This design was run with modified .lib files in place of the original ASAP7 PDK's. Gate delays, capacitances and power were changed (see the excerpt below), so these are not the results of the original ASAP7. The PDK's .lef, .gds and wire RC files are unchanged.

### src/rtl/sprite_plotter.sv
// Square sprite plotter: scans a SIZE x SIZE block row-major from a
// latched top-left corner, emitting one VGA pixel write per cycle.
module sprite_plotter #(
   parameter int unsigned SIZE = 4,
   parameter logic [2:0] FG_COLOUR = 3'b111,
   parameter logic [2:0] BG_COLOUR = 3'b000
) (
   input  logic       clk,
   input  logic       reset,
   input  logic       start,
   input  logic       s_color,
   input  logic [7:0] xpos,
   input  logic [6:0] ypos,
   output logic       busy,
   output logic       done,
   output logic [7:0] vga_x,
   output logic [6:0] vga_y,
   output logic [2:0] vga_colour,
   output logic       vga_plot
);

   localparam int unsigned CW = $clog2(SIZE);
   localparam logic [CW-1:0] LAST = CW'(SIZE - 1);

   typedef enum logic [1:0] {
      IDLE = 2'd0,
      DRAW = 2'd1,
      DONE = 2'd2
   } state_t;

   state_t        state;
   logic [7:0]    x0;
   logic [6:0]    y0;
   logic [2:0]    col;
   logic [CW-1:0] cx;
   logic [CW-1:0] cy;
   logic [8:0]    sx;
   logic [7:0]    sy;
   logic          clip;

   // Sequencer: latch the request in IDLE, scan row-major in DRAW,
   // one DONE cycle, then back to IDLE. Latched values are frozen
   // until the next accepted start.
   always_ff @(posedge clk) begin
      if (reset) begin
         state <= IDLE;
         x0    <= '0;
         y0    <= '0;
         col   <= BG_COLOUR;
         cx    <= '0;
         cy    <= '0;
      end else begin
         case (state)
            IDLE: begin
               if (start) begin
                  x0    <= xpos;
                  y0    <= ypos;
                  col   <= s_color ? FG_COLOUR : BG_COLOUR;
                  cx    <= '0;
                  cy    <= '0;
                  state <= DRAW;
               end
            end
            DRAW: begin
               if (cx == LAST) begin
                  cx <= '0;
                  if (cy == LAST) begin
                     cy    <= '0;
                     state <= DONE;
                  end else begin
                     cy <= cy + 1'b1;
                  end
               end else begin
                  cx <= cx + 1'b1;
               end
            end
            DONE: state <= IDLE;
            default: state <= IDLE;
         endcase
      end
   end

   // Wide sums so pixels falling off the right/bottom edge are detected
   // rather than wrapping back onto the screen.
   always_comb begin
      sx   = {1'b0, x0} + 9'(cx);
      sy   = {1'b0, y0} + 8'(cy);
      clip = (sx > 9'd159) || (sy > 8'd119);
   end

   assign busy       = (state == DRAW);
   assign done       = (state == DONE);
   assign vga_x      = busy ? sx[7:0] : x0;
   assign vga_y      = busy ? sy[6:0] : y0;
   assign vga_colour = col;
   assign vga_plot   = busy && !clip;

endmodule

### config.mk
export PLATFORM = asap7
export DESIGN_NAME = sprite_plotter
export DESIGN_NICKNAME = d
export VERILOG_FILES = /design/src/rtl/sprite_plotter.sv
export SDC_FILE = /design/constraint.sdc
export NUM_CORES = 1
export LEC_CHECK = 0
export ABC_AREA = 1
export BC_NLDM_LIB_FILES = /design/modified/asap7sc7p5t_AO_RVT_FF_nldm_211120.lib /design/modified/asap7sc7p5t_INVBUF_RVT_FF_nldm_220122.lib /design/modified/asap7sc7p5t_OA_RVT_FF_nldm_211120.lib /design/modified/asap7sc7p5t_SIMPLE_RVT_FF_nldm_211120.lib /design/modified/asap7sc7p5t_SEQ_RVT_FF_nldm_220123.lib
export BUFFER_PORTS_ARGS = -buffer_cell BUFx2_ASAP7_75t_R
export CELL_PAD_IN_SITES_DETAIL_PLACEMENT = 1
export CELL_PAD_IN_SITES_GLOBAL_PLACEMENT = 1
export CORE_UTILIZATION = 42
export CORNER = BC
export CTS_BUF_LIST = BUFx8_ASAP7_75t_R
export DETAILED_ROUTE_END_ITERATION = 8
export GPL_TIMING_DRIVEN = 0
export PLACE_DENSITY = 0.86
export SLEW_MARGIN = 25
export SYNTH_ARGS = -nofsm -noshare
export SYNTH_HDL_FRONTEND = slang
export SYNTH_SLANG_ARGS = --single-unit
### constraint.sdc
# times in ps, capacitances in fF
create_clock -name clk -period 269 [get_ports clk]
set_input_delay 80.7 -clock clk [delete_from_list [all_inputs] [get_ports clk]]
set_output_delay 80.7 -clock clk [all_outputs]
set_load 0.5 [all_outputs]
### asap7_excerpts/config.mk
# Excerpt of asap7/config.mk
# The design's config.mk overrides what is set with ?=.
export DONT_USE_CELLS          = *x1p*_ASAP7* *xp*_ASAP7*
export DONT_USE_CELLS          += SDF* ICG*
export MIN_ROUTING_LAYER       ?= M2
export MIN_CLK_ROUTING_LAYER   ?= M4
export MAX_ROUTING_LAYER       ?= M7
### asap7_excerpts/tech.lef
# Excerpt of asap7/lef/asap7_tech_1x_201209.lef
LAYER M1
  TYPE ROUTING ;
  DIRECTION VERTICAL ;
  PITCH 0.036 ;
  WIDTH 0.018 ;
END M1
LAYER M2
  TYPE ROUTING ;
  DIRECTION HORIZONTAL ;
  WIDTH 0.018 ;
  PITCH 0.045 0.036 ;
END M2
LAYER M3
  TYPE ROUTING ;
  DIRECTION VERTICAL ;
  PITCH 0.036 ;
  WIDTH 0.018 ;
END M3
LAYER M4
  TYPE ROUTING ;
  DIRECTION HORIZONTAL ;
  PITCH 0.048 ;
  WIDTH 0.024 ;
END M4
LAYER M5
  TYPE ROUTING ;
  DIRECTION VERTICAL ;
  PITCH 0.048 ;
  WIDTH 0.024 ;
END M5
LAYER M6
  TYPE ROUTING ;
  DIRECTION HORIZONTAL ;
  PITCH 0.064 ;
  WIDTH 0.032 ;
END M6
LAYER M7
  TYPE ROUTING ;
  DIRECTION VERTICAL ;
  PITCH 0.064 ;
  WIDTH 0.032 ;
  TYPE ROUTING ;
  DIRECTION VERTICAL ;
END M7
# Excerpt of asap7/lef/asap7sc7p5t_28_R_1x_220121a.lef
SITE asap7sc7p5t
  CLASS CORE ;
  SIZE 0.054 BY 0.270 ;
END asap7sc7p5t
### asap7_excerpts/setRC.tcl
# Excerpt of asap7/setRC.tcl
# Resistance in kohm and capacitance in fF, per um of wire. Final timing uses extracted values instead.
set_layer_rc -layer M2 -resistance 4.62311E-02 -capacitance 1.84542E-01
set_layer_rc -layer M3 -resistance 3.63251E-02 -capacitance 1.53955E-01
set_layer_rc -layer M4 -resistance 2.03083E-02 -capacitance 1.89434E-01
set_layer_rc -layer M5 -resistance 1.93005E-02 -capacitance 1.71593E-01
set_layer_rc -layer M6 -resistance 1.18619E-02 -capacitance 1.76146E-01
set_layer_rc -layer M7 -resistance 1.25311E-02 -capacitance 1.47030E-01
set_wire_rc -signal -resistance 3.23151E-02 -capacitance 1.73323E-01
set_wire_rc -clock -resistance 5.13971E-02 -capacitance 1.44549E-01
### asap7_excerpts/modified/cells.lib
/* Modified .lib (not the original ASAP7 values) */
/* An excerpt, not the whole library; the values are the modified ones that the flow read. Cells:
   for some kinds of gate, the type with the most total area after synthesis. It also covers part of
   the worst setup path after layout. Delay tables are given for some arcs of that path, cut to the
   rows and columns near its slews and loads. Of an arc's conditions, only those that set its delay
   on the path are kept. Further tables are examples, with their first few index points only. All
   files have the units and conditions of the first. Everything else is left out. */
/* /design/modified/asap7sc7p5t_AO_RVT_FF_nldm_211120.lib (modified) */
library (asap7sc7p5t_AO_RVT_FF_nldm_211120) {
  delay_model : table_lookup;
  capacitive_load_unit (1,ff);
  leakage_power_unit : "1pW";
  time_unit : "1ps";
  voltage_unit : "1V";
  input_threshold_pct_fall : 50;
  input_threshold_pct_rise : 50;
  nom_voltage : 0.77;
  output_threshold_pct_fall : 50;
  output_threshold_pct_rise : 50;
  slew_lower_threshold_pct_fall : 10;
  slew_lower_threshold_pct_rise : 10;
  slew_upper_threshold_pct_fall : 90;
  slew_upper_threshold_pct_rise : 90;
  lu_table_template (delay_template_7x7_x1) {
    variable_1 : input_net_transition;
    variable_2 : total_output_net_capacitance;
  }
  cell (AO21x1_ASAP7_75t_R) {
    area : 0.08748;
    leakage_power () {
      value : 137.785;
    }
    pin (Y) {
      direction : output;
      function : "(A1 * A2) + (B)";
      max_capacitance : 46.08;
    }
    pin (A1) {
      direction : input;
      capacitance : 0.415405;
    }
    pin (A2) {
      direction : input;
      capacitance : 0.424896;
    }
    pin (B) {
      direction : input;
      capacitance : 0.42509;
    }
  }
  cell (AOI21x1_ASAP7_75t_R) {
    area : 0.11664;
    pin (Y) {
      direction : output;
      function : "(!A1 * !B) + (!A2 * !B)";
      max_capacitance : 23.04;
      timing () {
        related_pin : "A1";
        timing_sense : negative_unate;
        timing_type : combinational;
        cell_fall (delay_template_7x7_x1) {
          index_1 ("5, 10, 20");
          index_2 ("0.72, 1.44, 2.88");
          values ( \
            "5.89886, 7.34641, 10.074", \
            "7.22882, 8.69374, 11.4451", \
            "9.01967, 10.9766, 14.2323" \
          );
        }
      }
    }
    pin (A1) {
      direction : input;
      capacitance : 0.830659;
    }
    pin (A2) {
      direction : input;
      capacitance : 0.730146;
    }
    pin (B) {
      direction : input;
      capacitance : 0.831885;
    }
  }
}
/* /design/modified/asap7sc7p5t_INVBUF_RVT_FF_nldm_220122.lib (modified) */
library (asap7sc7p5t_INVBUF_RVT_FF_nldm_211120) {
  lu_table_template (delay_template_7x7_x1) {
    variable_1 : input_net_transition;
    variable_2 : total_output_net_capacitance;
  }
  cell (BUFx2_ASAP7_75t_R) {
    area : 0.0729;
    pin (Y) {
      direction : output;
      function : "A";
      max_capacitance : 92.16;
      timing () {
        related_pin : "A";
        timing_sense : positive_unate;
        timing_type : combinational;
        cell_fall (delay_template_7x7_x1) {
          index_1 ("5, 10");
          index_2 ("1.44, 2.88");
          values ( \
            "12.7253, 14.8252", \
            "14.2813, 16.3828" \
          );
        }
      }
    }
    pin (A) {
      direction : input;
      capacitance : 0.519338;
    }
  }
  cell (BUFx6f_ASAP7_75t_R) {
    area : 0.1458;
    leakage_power () {
      value : 514.032;
    }
    pin (Y) {
      direction : output;
      function : "A";
      max_capacitance : 184.32;
    }
    pin (A) {
      direction : input;
      capacitance : 1.19984;
    }
  }
  cell (INVx1_ASAP7_75t_R) {
    area : 0.04374;
    leakage_power () {
      value : 54.7952;
    }
    pin (Y) {
      direction : output;
      function : "!A";
      max_capacitance : 46.08;
      timing () {
        related_pin : "A";
        timing_sense : negative_unate;
        timing_type : combinational;
        cell_rise (delay_template_7x7_x1) {
          index_1 ("5, 10");
          index_2 ("0.72, 1.44, 2.88");
          values ( \
            "3.91253, 5.40021, 8.31334", \
            "5.02593, 6.66703, 9.56703" \
          );
        }
      }
    }
    pin (A) {
      direction : input;
      capacitance : 0.478601;
    }
  }
}
/* /design/modified/asap7sc7p5t_OA_RVT_FF_nldm_211120.lib (modified) */
library (asap7sc7p5t_OA_RVT_FF_nldm_211120) {
  lu_table_template (delay_template_7x7_x1) {
    variable_1 : input_net_transition;
    variable_2 : total_output_net_capacitance;
  }
  power_lut_template (power_template_7x7_x1) {
    variable_1 : input_transition_time;
    variable_2 : total_output_net_capacitance;
  }
  cell (OA21x2_ASAP7_75t_R) {
    area : 0.10206;
    leakage_power () {
      value : 146.807;
    }
    pin (Y) {
      direction : output;
      function : "(A1 * B) + (A2 * B)";
      max_capacitance : 92.16;
      timing () {
        related_pin : "A1";
        timing_sense : positive_unate;
        timing_type : combinational;
        cell_rise (delay_template_7x7_x1) {
          index_1 ("5, 10, 20");
          index_2 ("1.44, 2.88, 5.76");
          values ( \
            "12.6241, 14.6666, 18.1654", \
            "13.8037, 15.8467, 19.3427", \
            "16.0653, 18.0873, 21.5762" \
          );
        }
      }
      internal_power () {
        related_pin : "B";
        when : "(!A1 * A2)";
        rise_power (power_template_7x7_x1) {
          index_1 ("5, 10, 20");
          index_2 ("1.44, 2.88, 5.76");
          values ( \
            "0.201201, 0.210512, 0.220888", \
            "0.195734, 0.204427, 0.215354", \
            "0.191327, 0.197547, 0.201379" \
          );
        }
      }
    }
    pin (A1) {
      direction : input;
      capacitance : 0.60599;
    }
    pin (A2) {
      direction : input;
      capacitance : 0.63552;
    }
    pin (B) {
      direction : input;
      capacitance : 0.623595;
    }
  }
}
/* /design/modified/asap7sc7p5t_SIMPLE_RVT_FF_nldm_211120.lib (modified) */
library (asap7sc7p5t_SIMPLE_RVT_FF_nldm_250407) {
  lu_table_template (delay_template_7x7) {
    variable_1 : input_net_transition;
    variable_2 : total_output_net_capacitance;
  }
  power_lut_template (power_template_7x7) {
    variable_1 : input_transition_time;
    variable_2 : total_output_net_capacitance;
  }
  cell (AND3x1_ASAP7_75t_R) {
    area : 0.08748;
    cell_leakage_power : 159.916;
    leakage_power () {
      value : 159.916;
    }
    pin (Y) {
      direction : output;
      function : "(A * B * C)";
      max_capacitance : 46.08;
    }
    pin (A) {
      direction : input;
      capacitance : 0.522658;
    }
    pin (B) {
      direction : input;
      capacitance : 0.489958;
    }
    pin (C) {
      direction : input;
      capacitance : 0.516334;
    }
  }
  cell (AND4x2_ASAP7_75t_R) {
    area : 0.11664;
    pin (Y) {
      direction : output;
      function : "(A * B * C * D)";
      max_capacitance : 92.16;
      timing () {
        related_pin : "A";
        timing_sense : positive_unate;
        timing_type : combinational;
        cell_rise (delay_template_7x7) {
          index_1 ("5, 10, 20, 40");
          index_2 ("2.88, 5.76, 11.52");
          values ( \
            "21.9658, 26.2793, 33.5524", \
            "22.9155, 27.2293, 34.5052", \
            "25.0463, 29.3526, 36.6159", \
            "29.0089, 33.3488, 40.6268" \
          );
        }
      }
    }
    pin (A) {
      direction : input;
      capacitance : 0.525478;
    }
    pin (B) {
      direction : input;
      capacitance : 0.490914;
    }
    pin (C) {
      direction : input;
      capacitance : 0.489094;
    }
    pin (D) {
      direction : input;
      capacitance : 0.503278;
    }
  }
  cell (FAx1_ASAP7_75t_R) {
    area : 0.20412;
    cell_leakage_power : 251.594;
    leakage_power () {
      value : 251.594;
    }
    pin (CON) {
      direction : output;
      function : "(!A * !B) + (!A * !CI) + (!B * !CI)";
      max_capacitance : 46.08;
      timing () {
        related_pin : "CI";
        timing_sense : negative_unate;
        timing_type : combinational;
        when : "(A * !B)";
        cell_fall (delay_template_7x7) {
          index_1 ("10, 20");
          index_2 ("0.72, 1.44, 2.88");
          values ( \
            "14.8019, 18.448, 25.5612", \
            "18.2608, 22.022, 29.1546" \
          );
        }
      }
    }
    pin (SN) {
      direction : output;
      function : "(A * B * !CI) + (A * !B * CI) + (!A * B * CI) + (!A * !B * !CI)";
      max_capacitance : 46.08;
    }
    pin (A) {
      direction : input;
      capacitance : 2.10458;
    }
    pin (B) {
      direction : input;
      capacitance : 2.30924;
    }
    pin (CI) {
      direction : input;
      capacitance : 1.70083;
    }
  }
  cell (NAND2x1_ASAP7_75t_R) {
    area : 0.08748;
    cell_leakage_power : 131.441;
    leakage_power () {
      value : 131.441;
    }
    pin (Y) {
      direction : output;
      function : "(!A) + (!B)";
      max_capacitance : 46.08;
      timing () {
        related_pin : "A";
        timing_sense : negative_unate;
        timing_type : combinational;
        cell_rise (delay_template_7x7) {
          index_1 ("5, 10");
          index_2 ("0.72, 1.44, 2.88");
          values ( \
            "9.77122, 12.2941, 17.1981", \
            "11.8364, 14.3743, 19.3118" \
          );
        }
      }
    }
    pin (A) {
      direction : input;
      capacitance : 0.981872;
    }
    pin (B) {
      direction : input;
      capacitance : 0.9833;
    }
  }
  cell (NOR2x1_ASAP7_75t_R) {
    area : 0.08748;
    cell_leakage_power : 99.0855;
    leakage_power () {
      value : 99.0855;
    }
    pin (Y) {
      direction : output;
      function : "(!A * !B)";
      max_capacitance : 46.08;
      timing () {
        related_pin : "B";
        timing_sense : negative_unate;
        timing_type : combinational;
        cell_rise (delay_template_7x7) {
          index_1 ("20, 40, 80");
          index_2 ("0.72, 1.44");
          values ( \
            "9.4835, 12.3786", \
            "11.9469, 15.71", \
            "15.1756, 20.1025" \
          );
        }
      }
    }
    pin (A) {
      direction : input;
      capacitance : 0.99139;
    }
    pin (B) {
      direction : input;
      capacitance : 1.00481;
    }
  }
  cell (XOR2x2_ASAP7_75t_R) {
    area : 0.16038;
    cell_leakage_power : 201.882;
    leakage_power () {
      value : 201.882;
    }
    pin (Y) {
      direction : output;
      function : "(A * !B) + (!A * B)";
      max_capacitance : 92.16;
      timing () {
        related_pin : "A";
        timing_sense : non_unate;
        timing_type : combinational;
        cell_rise (delay_template_7x7) {
          index_1 ("5, 10, 20");
          index_2 ("1.44, 2.88");
          values ( \
            "20.6544, 22.966", \
            "21.9664, 24.2817", \
            "24.2481, 26.5654" \
          );
        }
      }
      internal_power () {
        related_pin : "B";
        rise_power (power_template_7x7) {
          index_1 ("5, 10");
          index_2 ("1.44, 2.88");
          values ( \
            "1.53586, 1.5519", \
            "1.52132, 1.5406" \
          );
        }
      }
    }
    pin (A) {
      direction : input;
      capacitance : 0.746869;
    }
    pin (B) {
      direction : input;
      capacitance : 0.811305;
    }
  }
}
/* /design/modified/asap7sc7p5t_SEQ_RVT_FF_nldm_220123.lib (modified) */
library (asap7sc7p5t_SEQ_RVT_FF_nldm_220123) {
  lu_table_template (delay_template_7x7) {
    variable_1 : input_net_transition;
    variable_2 : total_output_net_capacitance;
  }
  power_lut_template (passive_power_template_7x1) {
    variable_1 : input_transition_time;
  }
  cell (DFFHQNx1_ASAP7_75t_R) {
    area : 0.2916;
    leakage_power () {
      value : 200.428;
    }
    pin (QN) {
      direction : output;
      function : "IQN";
      max_capacitance : 46.08;
      timing () {
        related_pin : "CLK";
        timing_sense : non_unate;
        timing_type : rising_edge;
        cell_fall (delay_template_7x7) {
          index_1 ("5, 10, 20");
          index_2 ("0.72, 1.44, 2.88, 5.76");
          values ( \
            "27.7101, 30.7785, 35.7463, 43.3659", \
            "29.0216, 32.0927, 37.0617, 44.6804", \
            "31.3565, 34.4285, 39.3922, 47.0134" \
          );
        }
      }
    }
    pin (CLK) {
      direction : input;
      capacitance : 0.454149;
      internal_power () {
        when : "(!D * !QN)";
        fall_power (passive_power_template_7x1) {
          index_1 ("5, 10, 20");
          values ( \
            "0.883225, 0.876096, 0.86975" \
          );
        }
      }
    }
    pin (D) {
      direction : input;
      capacitance : 0.540574;
    }
    ff (IQN,IQNN) {
      clocked_on : "CLK";
      next_state : "!D";
    }
  }
}
# results with the modified .lib
### Word level (Yosys, flattened, before mapping)

Cells that the tools add are included.

| storage, ports and cells | value |
|---|---|
| flip-flop bits (word level) | 24 |
| input port bits | 19 |
| logic and storage cells | 41 |

| cells by class | value |
|---|---|
| add/sub/neg operators | 4 |
| magnitude comparators | 2 |
| eq/ne operators | 7 |
| muxes and demuxes | 13 |
| reductions and logical operators | 9 |

Operators with widths:

| cell | number |
|---|---|
| 2-to-1 mux 2 bit | 7 |
| case mux 2 bit (2 select lines) | 3 |
| adder 8 x 2 -> 9 bit | 1 |
| > comparator 9 x 8 -> 1 bit (second input constant) | 1 |
| adder 7 x 2 -> 8 bit | 1 |
| > comparator 8 x 7 -> 1 bit (second input constant) | 1 |
| 2-to-1 mux 8 bit | 1 |
| 2-to-1 mux 7 bit | 1 |
| == test 2 bit (second input constant) | 3 |
| AND reduction 3 bit | 2 |
| adder 2 x 1 -> 2 bit (second input constant) | 2 |
| inequality test 2 x 1 -> 1 bit (second input constant) | 2 |
| AND reduction 2 bit | 2 |
| 2-to-1 mux 3 bit | 1 |
| == test 2 x 1 -> 1 bit (second input constant) | 1 |
| logical NOT 2 bit | 1 |
| inequality test 2 bit (second input constant) | 1 |
| nonzero test 2 bit | 1 |
| logical AND 1 bit | 1 |
| logical NOT 1 bit | 1 |
| logical OR 1 bit | 1 |

### Logic depth before layout (Yosys ltp)

| logic depth | value |
|---|---|
| depth in word-level cells | 5 |
| gate-level depth with buffers | 7 |

### Worst setup path before layout

OpenSTA, ideal clock, no wires.

| timing path | value |
|---|---|
| kind | register to output |
| start | reg cx[0] |
| end | out vga_plot |
| data arrival time | 138.4 ps |
| path slack | 49.9 ps |
| cell stages (with the launch flop) | 7 |
| cells stage by stage | DFFHQNx1 -> NOR2x1 -> FAx1 -> NOR2x1 -> AND4x1 -> XOR2x2 -> AOI21x1 |

| between the ends | value |
|---|---|
| longest elaborated chain between the ends | 5 |

RTL lines:

| element | RTL line | RTL |
|---|---|---|
| start: declaration | 35 | `logic [CW-1:0] cx;` |
| start signal: assignment | 74 | `cx <= cx + 1'b1;` |
| adder 8 x 2 -> 9 bit | 86 | `sx = {1'b0, x0} + 9'(cx);` |
| > comparator 9 x 8 -> 1 bit | 88 | `clip = (sx > 9'd159) \|\| (sy > 8'd119);` |
| logical OR 1 bit | 88 |  |
| logical NOT 1 bit | 96 | `assign vga_plot = busy && !clip;` |
| logical AND 1 bit | 96 |  |
| end: declaration | 19 | `output logic vga_plot` |

No other way between the ends.

### Worst setup path after layout

Same ends and word-level chain as after synthesis.

### Use of the excerpt's cells after synthesis

Instances and area:

| cell | number | area (sq um) |
|---|---|---|
| DFFHQNx1 | 22 | 6.415 |
| OA21x2 | 38 | 3.878 |
| XOR2x2 | 10 | 1.604 |
| AND3x1 | 14 | 1.225 |
| INVx1 | 27 | 1.181 |
| NOR2x1 | 8 | 0.700 |
| BUFx6f | 4 | 0.583 |
| AO21x1 | 6 | 0.525 |
| AOI21x1 | 4 | 0.467 |
| BUFx2 | 6 | 0.437 |
| FAx1 | 2 | 0.408 |
| NAND2x1 | 1 | 0.087 |
| other types (11) | 21 | 2.435 |
| total | 163 | 19.945 |

### Worst setup path after layout, arc by arc

With extracted wires. A load is pins plus wire; the timer also models wire resistance, so a delay can differ from the table's value at that load.

| launch | value |
|---|---|
| kind | register to output |
| launch clock arrival | 31.9 ps |

Arcs:

| cell | timing arc | edge in and out | wire delay to the input (ps) | input slew (ps) | fanout | load (fF) | cell delay (ps) | arrival at the output (ps) |
|---|---|---|---|---|---|---|---|---|
| DFFHQNx1 | CLK to QN | rise to fall | 0.0 | 11.6 | 2 | 1.75 | 33.5 | 65.3 |
| NOR2x1 | A to Y | fall to rise | 0.1 | 16.5 | 1 | 1.87 | 13.0 | 78.4 |
| FAx1 | CI to CON | rise to fall | 0.2 | 17.2 | 2 | 1.75 | 22.5 | 101.1 |
| NOR2x1 | B to Y | fall to rise | 0.1 | 31.9 | 2 | 1.36 | 13.9 | 115.2 |
| AND4x2 | A to Y | rise to rise | 0.1 | 17.9 | 4 | 3.28 | 25.1 | 140.4 |
| XOR2x2 | A to Y | rise to rise | 0.4 | 14.6 | 1 | 0.95 | 22.2 | 162.9 |
| AOI21x1 | A1 to Y | rise to fall | 0.1 | 6.6 | 1 | 0.86 | 6.6 | 169.6 |
| BUFx2 | A to Y | fall to fall | 0.1 | 8.8 | 1 | 0.66 | 12.8 | 182.5 |

| at the end point | value |
|---|---|
| data arrival time | 182.5 ps |
| required time | 188.3 ps |
| path slack | 5.8 ps |

# results with the modified .lib
==> qor_table.md <==
| Quantity | Reported |
|---|---|
| Mean routed wirelength per cell | 1.63 um |
| Wire length on M3 | 212 um |
| Ys flop type | DFFHQNx1 |
| Violation count after the first detailed-routing iteration | 7 |
| RR Endpoint | y0[5]$_SDFFE_PP0P_ |
| Routed wire length | 426 um |
| Start point of the critical path | cx[0]$_SDFFE_PP0P_ |
| Placed Instances | 252 |
| Share of the yosys chip area belonging to registers | 32.2% |
| Combinational fraction of design power | 27.0% |
| FF-to-FF Start | state[1]$_SDFFE_PP0P_ |
| Clock period minus worst slack | 263 ps |
| M4 routed wirelength | 39 um |
| Length of the first detailed-routing pass in iterations | 3 |
| Part of the total power dissipated in the clock network | 24.3% |
| Share of the clock period used by the worst path after layout | 97.9% |
| Share of power burned in registers | 48.7% |
| Average cell area after synthesis | 0.122 um2 |
| Startpoint-to-endpoint class of the critical path | reg -> out |
| Antenna cell count | 0 |
| Number of distinct standard cells referenced by the synthesized netlist | 23 |
| # Max-Cap Violations | 0 |
| Net Switching | 0.0854 mW |
| Synthesized cell area | 19.9 um2 |
| Maximum number of pins on one net before global-route repair | 14 |
| Ratio of routed vias to standard cells | 5.83 |
| Via total after detailed routing | 1522 |
| Post-route worst setup slack | 5.77 ps |
| CTS clk-pin slew, worst paths | 12 ps |
| Capture point of the worst path | vga_plot |
| Endpoints failing hold | 0 |
| Total overflow reported by the global router | 0 |
| Die outline height | 8.89 um |
| Synthesized netlist net count | 184 |
| Fmax | 3800 MHz |
| TritonCTS buffer count | 3 |
| Number of top-level pins | 40 |
| GRT Util Overall | 6.97% |
| Cell occurring most often along the worst timing path | NOR2x1 |
| Worst path slowest cell | DFFHQNx1 |
| Top cells by instance count after synthesis | OA21x2, INVx1, DFFHQNx1, AND3x1, XOR2x2 |
| Switching share of total power | 24.7% |
| Count leader, synth | OA21x2 |
| Critical Path AT | 183 ps |
| Count of buffers inserted at the top-level ports | 39 |
| Delay of the slowest critical-path stage | 33 ps |
| Count of pins over their slew limit | 0 |
| Flop-to-flop setup slack | 141 ps |
| Gp weighted congestion | 0.514 |
| Internal Dissipation | 0.261 mW |
| Critical Path Start Type | register |
| Critical path required time | 188 ps |
| Initial standard-cell utilization of the core | 43.1% |
| Maximum number of buffers from clock root to sink | 2 |
| FP Rows | 25 |
| Worst Hold Class | reg -> reg |
| Highest routed layer | M5 |
| Relative slew slack | 86.9% |
| Non-filler cells, final | 261 |
| Area inside the core boundary | 46.3 um2 |
| Number of nets with antenna violations after detailed routing | 0 |
| Total of warnings raised by yosys | 1 |
| Areal power density over the cells | 13700 nW/um2 |
| Yosys top cell area share | 32.2% |
| Post-DP HPWL | 341 um |
| Setup Skew | 0.940 ps |
| H-Tree Level Count | 1 |
| Outcome | completed |
| Library cell occupying the most area in the post-synthesis netlist | DFFHQNx1 |
| Cell count after synthesis | 163 |
| Share of post-route cells with drive strength above 1 | 55.5% |
| Leakage component of the power | 25.9 nW |
| Clock latency of the later-clocked register in the worst-skew pair | 33 ps |
| Area growth from synthesis to layout | 27.2% |
| Worst Path Max Fanout | 4 |
| Number of sinks on the clock net | 22 |
| FF+latch count, synth | 22 |
| Routed length on M2 | 159 um |
| Clock tree from TritonCTS | built |
| Share of synthesized registers carrying an async set or reset | 0% |
| Number of global-route vias before repair | 1538 |
| Floorplan die width | 8.89 um |
| Cells along the critical path | NOR2x1 > FAx1 > NOR2x1 > AND4x2 > XOR2x2 > AOI21x1 > BUFx2 |
| Finish-stage setup viols | 0 |
| First-pass GRT wire length | 688 um |
| Net count of the finished layout | 233 |
| Clock tree root driver cell | BUFx8 |
| Slew @ Worst Pin | 42.0 ps |
| RSZ-0062 raised after global routing | true |
| Maximum VDD drop | 0.00297 V |
| Area contributors post-synth | DFFHQNx1, OA21x2, XOR2x2 |
| Remaining DRCs | 0 |
| Die Area | 79.0 um2 |
| Dpl ws | 27.8 ps |
| Worst Setup End Kind | primary output |
| Reg2reg path depth | 6 |
worst min path at each step:
stage / depth (start not counted) / end / from / slack (ps)
2_1_floorplan: 2 / cy[1]$_SDFFE_PP0P_ / cy[1]$_SDFFE_PP0P_ / 39
3_3_place_gp: 2 / cy[1]$_SDFFE_PP0P_ / cy[1]$_SDFFE_PP0P_ / 40
3_5_place_dp: 2 / cx[1]$_SDFFE_PP0P_ / cx[1]$_SDFFE_PP0P_ / 41
4_1_cts: 2 / cy[1]$_SDFFE_PP0P_ / cy[1]$_SDFFE_PP0P_ / 43
5_1_grt: 2 / cy[1]$_SDFFE_PP0P_ / cy[1]$_SDFFE_PP0P_ / 45
6_report: 2 / cy[1]$_SDFFE_PP0P_ / cy[1]$_SDFFE_PP0P_ / 43
state kept, by name (all words and copies together), names as in the netlist:
register and flops:
x0 8, cx 2, cy 2, y0 7, vga_colour 1, state 2
cell families after synthesis:
family	Yosys count	share of synthesized area, %
adders and majority gates	2	2.05
DFF	22	32.2
buffers and inverters	41	12.6
xor gates and xnor gates	12	9.80
and+or+nand+nor	29	13.6
AOI/OAI and AO/OA	57	29.8
cells in the final DEF (no fill, tap or decap), drive strengths merged:
master / count
INV: 31
OA211: 3
BUF: 58
DFFHQN: 22
OA21: 38
AND4: 2
AOI21: 4
AND3: 14
OAI22: 1
NAND2: 1
AND2: 1
FA: 2
OAI21: 5
AO21: 6
XOR2: 12
AND5: 1
NOR2: 10
worst max-delay path: cells and delay by family, from the launching register on:
family                     cells  cell delay (ps)
AOI/OAI and AO/OA              1                7
xor gates and xnor gates       1               22
adders and majority gates      1               22
buffers and inverters          1               13
DFF                            1               33
and+or+nand+nor                3               52
cell type report:
class | instances | area [um2]
Timing Repair Buffer | 44 | 3.34
Sequential cell | 22 | 6.42
Multi-Input combinational cell | 100 | 11.0
Clock inverter | 1 | 0.0875
Fill cell | 347 | 20.9
Tap cell | 50 | 1.46
Buffer | 11 | 1.11
Clock buffer | 3 | 0.525
Inverter | 30 | 1.40
what timing repair did:
item / in CTS / in global routing
hold buffers: 0 / 0
setup buffers: 3 / 2
setup endpoints to repair: 2 / 4
gates resized for setup: 1 / 0
pin swaps: 2 / 2
stage by stage:
stage                     TNS (ps)  utilization (%)  hold slack, ps  instance area, um2  power (mW)
after floorplan                  0                -            39.1                19.9       0.242
after global placement           0             52.4            40.1                24.2       0.264
after detailed placement         0             52.4            41.2                24.2       0.266
after CTS                        0             54.3            43.2                25.1       0.348
after global routing        -0.953             54.8            44.7                25.4       0.355
final                            0             54.8            43.2                25.4       0.346
metal layers:
| metal | vias to the layer above | global-route usage (%) |
|---|---|---|
| M1 | 618 | - |
| M2 | 812 | 14.5 |
| M3 | 74 | 14.6 |
| M4 | 18 | 2.64 |
| M5 | 0 | 1.99 |
| M6 | 0 | 0 |
| M7 | - | 0 |
power groups by stage:
| stage | registers [mW] | logic (mW) | clock network [mW] |
|---|---|---|---|
| 6_report | 0.169 | 0.0936 | 0.0841 |
| 5_1_grt | 0.169 | 0.0987 | 0.0870 |
| 4_1_cts | 0.169 | 0.0946 | 0.0842 |
| 3_5_place_dp | 0.174 | 0.0926 | 0 |
| 3_3_place_gp | 0.173 | 0.0909 | 0 |
| 2_1_floorplan | 0.173 | 0.0694 | 0 |
No activity file was read; power rests on OpenSTA's default activity.
